--- config.mk ---
export PLATFORM = ihp-sg13g2
export DESIGN_NAME = mul_arbiter
export DESIGN_NICKNAME = d
export VERILOG_FILES = /design/src/rtl/mul_arb_pkg.sv /design/src/rtl/mul_arbiter_rr_pick.sv /design/src/rtl/mul_arbiter.sv
export SDC_FILE = /design/constraint.sdc
export NUM_CORES = 1
export LEC_CHECK = 0
export BUFFER_PORTS_ARGS = -buffer_cell sg13g2_buf_2
export CAP_MARGIN = 40
export CORE_MARGIN = 22
export CORE_UTILIZATION = 45
export CTS_BUF_LIST = sg13g2_buf_4 sg13g2_buf_8
export CTS_CLUSTER_SIZE = 6
export DETAILED_ROUTE_END_ITERATION = 7
export HOLD_SLACK_MARGIN = 0.02
export PLACE_DENSITY = 0.81
export SLEW_MARGIN = 10
export SYNTH_ARGS = -nofsm -noshare
export SYNTH_HDL_FRONTEND = slang
export SYNTH_SLANG_ARGS = --single-unit
--- constraint.sdc ---
create_clock -name clk -period 2.38 [get_ports clk]
set_clock_uncertainty 0.05 [all_clocks]
set_input_delay 0.714 -clock clk [delete_from_list [all_inputs] [get_ports clk]]
set_output_delay 0.714 -clock clk [all_outputs]
set_load 0.05 [all_outputs]
--- src/rtl/mul_arb_pkg.sv ---
// mul_arb_pkg: shared constants, clog2 helper and tag type for the multiplier arbiter
package mul_arb_pkg;
  localparam int NREQ_DEF = 4;
  localparam int MUL_LAT_DEF = 1;
  localparam int STAT_W = 16;
  localparam int ID_MAX = 3;
  function automatic int clog2(input int n);
    int r;
    r = 0;
    for (int i = 0; i < 31; i++) if ((1 << i) < n) r = i + 1;
    return r;
  endfunction
  typedef struct packed {
    logic              valid;
    logic [ID_MAX-1:0] id;
  } tag_t;
endpackage

--- src/rtl/mul_arbiter_rr_pick.sv ---
// rr_pick: combinational round-robin select starting at ptr
//   req  requests, ptr  search start index
//   gnt  one-hot winner, idx  encoded winner, any  some request present
module rr_pick #(
  parameter int N = 4,
  parameter int W = 2
) (
  input  logic [N-1:0] req,
  input  logic [W-1:0] ptr,
  output logic [N-1:0] gnt,
  output logic [W-1:0] idx,
  output logic         any
);
  logic [2*N-1:0] dbl;
  logic [N-1:0] rot;
  int w;
  always_comb begin
    dbl = {req, req} >> ptr;
    rot = dbl[N-1:0];
    w = 0;
    for (int k = N - 1; k >= 0; k--) if (rot[k]) w = k;
    w = (w + int'(ptr)) % N;
    idx = W'(w);
    any = |req;
    gnt = any ? N'(1) << idx : '0;
  end
endmodule

--- src/rtl/mul_arbiter.sv ---
// mul_arbiter: round-robin sharing of one registered multiplier among NREQ requesters
//   clk, rst          clock, synchronous active-high reset
//   en                allow new grants; in-flight results still drain
//   req, a_in, b_in   per-requester request and packed operands
//   gnt               combinational one-hot grant
//   mul_a, mul_b      registered operands to the shared multiplier
//   mul_out           product returned by the multiplier, MUL_LAT cycles later
//   res_valid/id/data registered tagged result
//   MUL_ARBITER_STATS_EN adds stat_busy and per-requester stat_gnt counters
module mul_arbiter
  import mul_arb_pkg::*;
#(
  parameter int NREQ = NREQ_DEF,
  parameter int Nbits = 5,
  parameter int obits = 11,
  parameter int MUL_LAT = MUL_LAT_DEF,
  parameter int IDW = clog2(NREQ)
) (
  input  logic                    clk,
  input  logic                    rst,
  input  logic                    en,
  input  logic [NREQ-1:0]         req,
  input  logic [NREQ*(Nbits+1)-1:0] a_in,
  input  logic [NREQ*(Nbits+1)-1:0] b_in,
  output logic [NREQ-1:0]         gnt,
  output logic [Nbits:0]          mul_a,
  output logic [Nbits:0]          mul_b,
  input  logic [obits:0]          mul_out,
  output logic                    res_valid,
  output logic [IDW-1:0]          res_id,
  output logic [obits:0]          res_data
`ifdef MUL_ARBITER_STATS_EN
  ,
  output logic [STAT_W-1:0]       stat_busy,
  output logic [NREQ*STAT_W-1:0]  stat_gnt
`endif
);
  logic [IDW-1:0] ptr, win;
  logic [NREQ-1:0] pick;
  logic any, go;
  tag_t tag [MUL_LAT+1];
  rr_pick #(.N(NREQ), .W(IDW)) u_pick (
    .req(req),
    .ptr(ptr),
    .gnt(pick),
    .idx(win),
    .any(any)
  );
  // gnt is only ever raised on a requesting line, so go is the transfer condition
  always_comb begin
    go = en & ~rst & any;
    gnt = go ? pick : '0;
  end
  // the last tag stage lines up with mul_out from the operands loaded MUL_LAT cycles earlier
  always_ff @(posedge clk) begin
    if (rst) begin
      ptr <= '0;
      mul_a <= '0;
      mul_b <= '0;
      for (int s = 0; s <= MUL_LAT; s++) tag[s] <= '0;
      res_valid <= 1'b0;
      res_id <= '0;
      res_data <= '0;
    end else begin
      if (go) begin
        mul_a <= a_in[win*(Nbits+1) +: Nbits+1];
        mul_b <= b_in[win*(Nbits+1) +: Nbits+1];
        ptr <= IDW'((int'(win) + 1) % NREQ);
      end
      tag[0] <= '{valid: go, id: ID_MAX'(win)};
      for (int s = 1; s <= MUL_LAT; s++) tag[s] <= tag[s-1];
      res_valid <= tag[MUL_LAT].valid;
      res_id <= IDW'(tag[MUL_LAT].id);
      res_data <= mul_out;
    end
  end
`ifdef MUL_ARBITER_STATS_EN
  logic [STAT_W-1:0] busy;
  logic [NREQ*STAT_W-1:0] gcnt;
  always_ff @(posedge clk) begin
    if (rst) begin
      busy <= '0;
      gcnt <= '0;
    end else begin
      if (any && !go && busy != {STAT_W{1'b1}}) busy <= busy + 1'b1;
      for (int i = 0; i < NREQ; i++)
        if (gnt[i] && gcnt[i*STAT_W +: STAT_W] != {STAT_W{1'b1}})
          gcnt[i*STAT_W +: STAT_W] <= gcnt[i*STAT_W +: STAT_W] + 1'b1;
    end
  end
  assign stat_busy = busy;
  assign stat_gnt = gcnt;
`endif
endmodule

==> reports/qor.yml, run 1 <==
initial_core_util_pct: 46.0
synth_top_area_share_pct: 53.1
fin_cells: 338
cts-root-buf: "buf_4"
area_delta_synth_final_pct: 43.2
grt_max_degree: 9
die_h_um: 129
yosys.cell_types.count: 24
required_ns: 1.62
htree_levels: 3
nets: 402
reg2reg_depth: 9
max_freq_ghz: 0.430
n_fill_cell: 351
p_leak_uw: 0.180
cts_tree: "done"
wirelength_um: 8230
seq_power_share_pct: 61.2
netlist_top_cells_count: "dfrbpq_1 (35), a22oi_1 (24), nor2b_1 (23), o21ai_1 (20), and2_1 (14)"
grt_pass1_wl_um: 12000
worst_pin_slew_ns: 0.239
tapCellCount: 0
clk_latency_ns: 0.22
cts_buffer_depth: 2
grt_pass1_vias: 1778
detail_route.wl_per_cell_um: 24.3
p_per_area_nw_per_um2: 303
maxSlewHeadroom_pct: 90.5
tns_ns: 0
antenna_found_initial: 0
critPathMaxStageDelay_ns: 0.17
crit_path_top_delay_cell: "nor2b_1"
hold_violations: 0
critPathKind: "in -> out"
place_inst: 317
min_path_cells: 1
cp_max_fo: 8
ant_nets: 0
p_sw_share_pct: 21.2
yosysWarnings: 1
cts_made_buffers: 9
overflow: 0
p_comb_share_pct: 19.2
gp_congestion: 0.605
firstDrtPassIters: 4
die-width_um: 129
clkSinkCount: 35
netlist_top_cells_area: "dfrbpq_1 (53%), a22oi_1 (8.1%), mux2_1 (6.7%)"
maxSlewViolCount: 0
crit_path_frequent_cell: "buf_2"
grt_use_total_pct: 6.87
io_pins: 98
yosysTopAreaCell: "dfrbpq_1"
synth.avg_cell_area_um2: 18.1
via_per_inst: 5.08
net-switching-power_uw: 297
start_kind: "input pin"
yosysMostFrequentCell: "dfrbpq_1"
status: "completed"
rows: 22
initialDrtViolationCount: 92
drcViolationCount: 0
antenna_cells: 0
core_region_area_um2: 7030
syn_inst: 179
dr_total_vias: 1716
intPower_uw: 1100
power_frac_clock_pct: 19.6
ir_drop_mv: 1.36
final_util_pct: 65.9
hold_ws_ns: 0.206
hold_class: "reg -> reg"
cts.clk_slew.worst_paths_ns: 0.04
setup_viol: 0
synth_seq_cells: 35
cp_cell_sequence: "buf_2 > nor2b_1 > nor3_2 > o21ai_1 > buf_2 > and2_1 > buf_2"
dpl.hpwl_um: 6830
drv_cap: 0
io_buffers: 97
synthFlopType: "dfrbpq_1"
fin_crit_ns: 2.33
ys_seq_area_share_pct: 53.1
hold_buffers: 0
drive_above_1_share_pct: 34.6
cp.arrival_ns: 1.56
endpoint_kind: "output port"
min_period_over_period_pct: 97.8
syn_area_um2: 3230
drv_fanout: 0
dieArea_um2: 16600
==> routing by layer <==
metal | wire length (um) | track usage, % | part of all wire (%) | up-vias
Metal1 | - | - | - | 940
Metal2 | 4040 | 16.9 | 49 | 721
Metal3 | 3920 | 11.3 | 48 | 53
Metal4 | 263 | 0 | 3.2 | 2
Metal5 | 3 | 0 | 0.036 | -
==> critical path: cells and delay by family <==
| kind | cells | cell delay (ns) |
|---|---|---|
| AO/OA/AOI/OAI | 1 | 0.14 |
| buffers and inverters | 3 | 0.37 |
| AND/OR/NAND/NOR | 3 | 0.33 |
==> logic make-up (layout without fill, tap and decap cells) <==
| logic type | Yosys count | count (layout) | synth area share, % |
|---|---|---|---|
| simple gates | 67 | 67 | 19.2 |
| compound gates | 49 | 49 | 15.2 |
| flops | 35 | 35 | 53.1 |
| buf+inv | 15 | 140 | 5.50 |
| mux | 12 | 12 | 6.74 |
| other cells | 1 | 35 | 0.225 |
==> metrics by stage <==
step / worst slack (ns) / power (uW) / area [um2]
after global routing: -0.0548 / 1460 / 4630
final: 0.0525 / 1400 / 4630
after floorplan: 0.0645 / 1040 / 3490
after CTS: 0.0200 / 1400 / 4520
after global placement: 0.0719 / 1120 / 4340
after detailed placement: -0.00751 / 1120 / 4340
==> power by group through the flow <==
| stage | clock [uW] | combinational, uW | sequential [uW] |
|---|---|---|---|
| final | 274 | 270 | 858 |
| after global routing | 310 | 290 | 860 |
| after CTS | 287 | 259 | 858 |
| after detailed placement | 0 | 256 | 867 |
| after global placement | 0 | 252 | 866 |
| after floorplan | 0 | 117 | 920 |
==> final timing paths <==
check	from	end	slack, ns
min	tag[0][1]$_SDFF_PP0_	tag[1][1]$_SDFF_PP0_	0.21
max	req[2]	gnt[0]	0.05
min reg2reg	tag[0][1]$_SDFF_PP0_	tag[1][1]$_SDFF_PP0_	0.21
max reg2reg	ptr[0]$_SDFFE_PP0P_	mul_a[3]$_SDFFE_PP0P_	0.74
==> state kept, by name, indices dropped and copies added, names as in the netlist <==
| name | cells |
|---|---|
| ptr | 2 |
| tag | 6 |
| mul_b | 6 |
| mul_a | 6 |
| res_data | 12 |
| res_id | 2 |
| res_valid | 1 |
==> layout by cell type (no fill, tap or decap) <==
master / Yosys / layout
nor3_1: 6 / 3
and2_1: 14 / 14
or2_1: 2 / 2
nand2b_2: 1 / 1
buf_2: 1 / 96
tiehi: 1 / 35
mux2_1: 12 / 12
buf_1: 6 / 24
buf_8: 3 / 2
nor3_2: 0 / 3
dfrbpq_1: 35 / 35
nand2b_1: 6 / 6
a221oi_1: 1 / 1
a22oi_1: 24 / 24
nor4_2: 1 / 2
a21oi_2: 0 / 1
nor2b_2: 1 / 1
inv_1: 2 / 7
nand3b_1: 1 / 1
nor2b_1: 23 / 23
a21oi_1: 4 / 3
and3_1: 1 / 1
buf_4: 3 / 11
nor2_1: 10 / 10
o21ai_1: 20 / 20
==> cell type report <==
cell class / instances / area [um2] / share of cell area (%)
Clock buffer: 9 / 131 / 2.82
Clock inverter: 5 / 27.2 / 0.588
Inverter: 2 / 10.9 / 0.235
Multi-Input combinational cell: 128 / 1370 / 29.6
Sequential cell: 35 / 1710 / 37.0
Tie cell: 35 / 254 / 5.49
Timing Repair Buffer: 124 / 1120 / 24.2
==> what timing repair did <==
item | CTS | global route
pin swaps | 1 | 3
endpoints found under the setup margin | 1 | 3
setup buffers | 3 | 4
cloned | 0 | 0
resized for setup | 0 | 11
(Power assumes the default switching activity.)
==> inputs of run 2 (changes only) <==
--- a/config.mk
+++ b/config.mk
@@ -5,7 +5,7 @@
 export SDC_FILE = /design/constraint.sdc
 export NUM_CORES = 1
 export LEC_CHECK = 0
-export BUFFER_PORTS_ARGS = -buffer_cell sg13g2_buf_2
+export BUFFER_PORTS_ARGS = -buffer_cell sg13g2_buf_4
 export CAP_MARGIN = 40
 export CORE_MARGIN = 22
 export CORE_UTILIZATION = 45
==> run 2 against run 1 <==
Compared with the run above:
- hold slack better by 0.0042 ns
- total power up 2.3%
- first-iteration DRC count down 23%
- final area up 9.2%
- non-clock buffer count down 5
- critical endpoint is now gnt[3]
- highest routed layer is now Metal4
==> reports/qor.yml, run 2 (synthesis gave the netlist of run 1 again) <==
status: "completed"
grt_max_degree: 9  # unchanged
ir_drop_mv: 1.69  # +24%
path_buf_inv: 4  # +1
cts_tree: "done"
antenna_cells: 0  # unchanged
top_register: "res_data"
route.top_layer_used: "Metal4"
drv_cap: 0  # unchanged
maxSlewViolCount: 0  # unchanged
area_delta_synth_final_pct: 56.4
endpoint_kind: "output port"
largest_register_ffs: 12  # unchanged
max_freq_ghz: 0.436  # +1.5%
gp_congestion: 0.619  # +2.2%
io_pins: 98  # unchanged
detail_route.wl_per_cell_um: 25.0  # +2.8%
wirelength_um: 8330  # +1.3%
min_to: "res_id[1]$_SDFF_PP0_"
rows: 22  # unchanged
ant_nets: 0  # unchanged
cp.arrival_ns: 1.53  # -0.03 ns
worst_slack_ns: 0.0873  # +0.0348 ns
final_cell_mix: "buf_4 (106), dfrbpq_1 (35), tiehi (35)"
core_region_area_um2: 7030  # unchanged
maxSlewHeadroom_pct: 90.9  # +0.43 points
cts.clk_slew.worst_paths_ns: 0.04  # about the same
path_delay_family: "buffers and inverters"
htree_levels: 3  # unchanged
nets: 397  # -1.2%
grt_pass1_vias: 1744  # -1.9%
layout_commonest_cell: "buf_4"
wl_metal3_um: 4040  # +3.1%
antenna_found_initial: 0  # unchanged
worstHoldStart: "tag[1][1]$_SDFF_PP0_"
cts_buffer_depth: 2  # unchanged
hold_buffers: 0  # unchanged
n_fill_cell: 342  # -2.6%
firstDrtPassIters: 4  # unchanged
fin_cells: 333  # -1.5%
pre_cts_slack_ns: 0.0432  # +0.0507 ns
wl_metal4_um: 64  # -76%
drcViolationCount: 0  # unchanged
crit_path_top_delay_cell: "buf_4"
hold_violations: 0  # unchanged
overflow: 0  # unchanged
worst_pin_slew_ns: 0.228  # -0.0107 ns
rr_endpoint: "mul_b[3]$_SDFFE_PP0P_"
dr_total_vias: 1623  # -5.4%
rr_startpoint: "ptr[0]$_SDFFE_PP0P_"
drv_fanout: 0  # unchanged
setup_viol: 0  # unchanged
tapCellCount: 0  # unchanged
drive_above_1_share_pct: 33.6  # -0.98 points
critPathMaxStageDelay_ns: 0.18  # about the same
initialDrtViolationCount: 71  # -23%
cp_cell_sequence: "buf_4 > buf_1 > nor2b_1 > nor3_1 > o21ai_1 > buf_1 > nor4_2 > buf_4"
hold_class: "reg -> reg"
via_per_inst: 4.87  # -4.0%
grt_use_total_pct: 7.05  # +0.18 points
wl_metal2_um: 4230  # +4.7%
dieArea_um2: 16600  # unchanged
p_leak_uw: 0.161  # -11%
grt_pass1_wl_um: 12500  # +4.0%
place_inst: 317  # unchanged
die_h_um: 129  # unchanged
regToRegSetupSlack_ns: 0.82  # +0.08 ns
clkSinkCount: 35  # unchanged
p_total_uw: 1430  # +2.3%
ff_latch_area_um2: 1710  # unchanged
final_util_pct: 71.9  # +6.0 points
tns_ns: 0  # unchanged
initial_core_util_pct: 46.0  # unchanged
clk_latency_ns: 0.21  # about the same
dpl.hpwl_um: 7260  # +6.3%
fin_crit_ns: 2.29  # -0.0348 ns
p_per_area_nw_per_um2: 284  # -6.3%
required_ns: 1.62  # about the same
io_buffers: 97  # unchanged
crit_start: "req[3]"
multi_input_area_um2: 1350  # -1.7%
start_kind: "input pin"
cts_made_buffers: 9  # unchanged
cts-root-buf: "buf_4"
critPathKind: "in -> out"
cp_max_fo: 6  # -2
min_period_over_period_pct: 96.3  # -1.5 points
min_path_cells: 1  # unchanged
die-width_um: 129  # unchanged
reg2reg_depth: 8  # -1
run 2: changes by cell type in the layout (fill, tap and decap cells not counted):
cell,delta
a21oi_1,+1
nor4_1,+1
buf_2,-95
a21oi_2,-1
nor4_2,-1
buf_8,-2
buf_4,+95
buf_1,-3
nor3_2,-1
nor3_1,+1
run 2: worst max-delay path by stage:
stage | end | slack, ns | depth (start not counted)
final | gnt[3] | 0.09 | 8
after global placement | gnt[0] | 0.09 | 7
after detailed placement | gnt[0] | 0.04 | 7
after global routing | gnt[3] | -0.003 | 8
after CTS | gnt[0] | 0.04 | 7
after floorplan | gnt[0] | 0.06 | 7
run 2: stage by stage:
step                cell area, um2  hold slack, ns
finish                        5050           0.210
global route                  5050           0.214
CTS                           5030           0.209
detailed placement            4870           0.200
global placement              4870           0.198
floorplan                     3490           0.196
run 2: cell type report:
| cell class | instances | share of cell area (%) |
|---|---|---|
| repair buffers | 119 | 31.1 |
| clock inverters | 5 | 0.539 |
| clock buffers | 9 | 2.59 |
| multi-input cells | 128 | 26.6 |
| flip-flops and latches | 35 | 33.9 |
| inverters | 2 | 0.215 |
| tie cells | 35 | 5.03 |
run 2: worst reg2reg max path, stage by stage, from the launching register on:
cell      delay (ns)
dfrbpq_1        0.24
nand2b_2        0.15
and3_1          0.09
o21ai_1         0.14
buf_2           0.16
buf_1           0.23
mux2_1          0.21
a22oi_1         0.10
o21ai_1         0.06
run 2: timing repair:
item,in CTS,in global routing
setup buffers,0,2
setup endpoints to repair,0,2
endpoints found under the hold margin,0,0
gates resized for setup,0,1
run 2: power breakdown:
| group | switching [uW] | internal [uW] |
|---|---|---|
| clock | 130 | 145 |
| sequential | 14.8 | 846 |
| combinational | 152 | 147 |
| total | 297 | 1140 |
run 2: routing by layer:
metal	GRT usage, %	vias up
Metal2	16.8	678
Metal5	0	-
Metal4	0	0
Metal1	-	927
Metal3	12.0	18
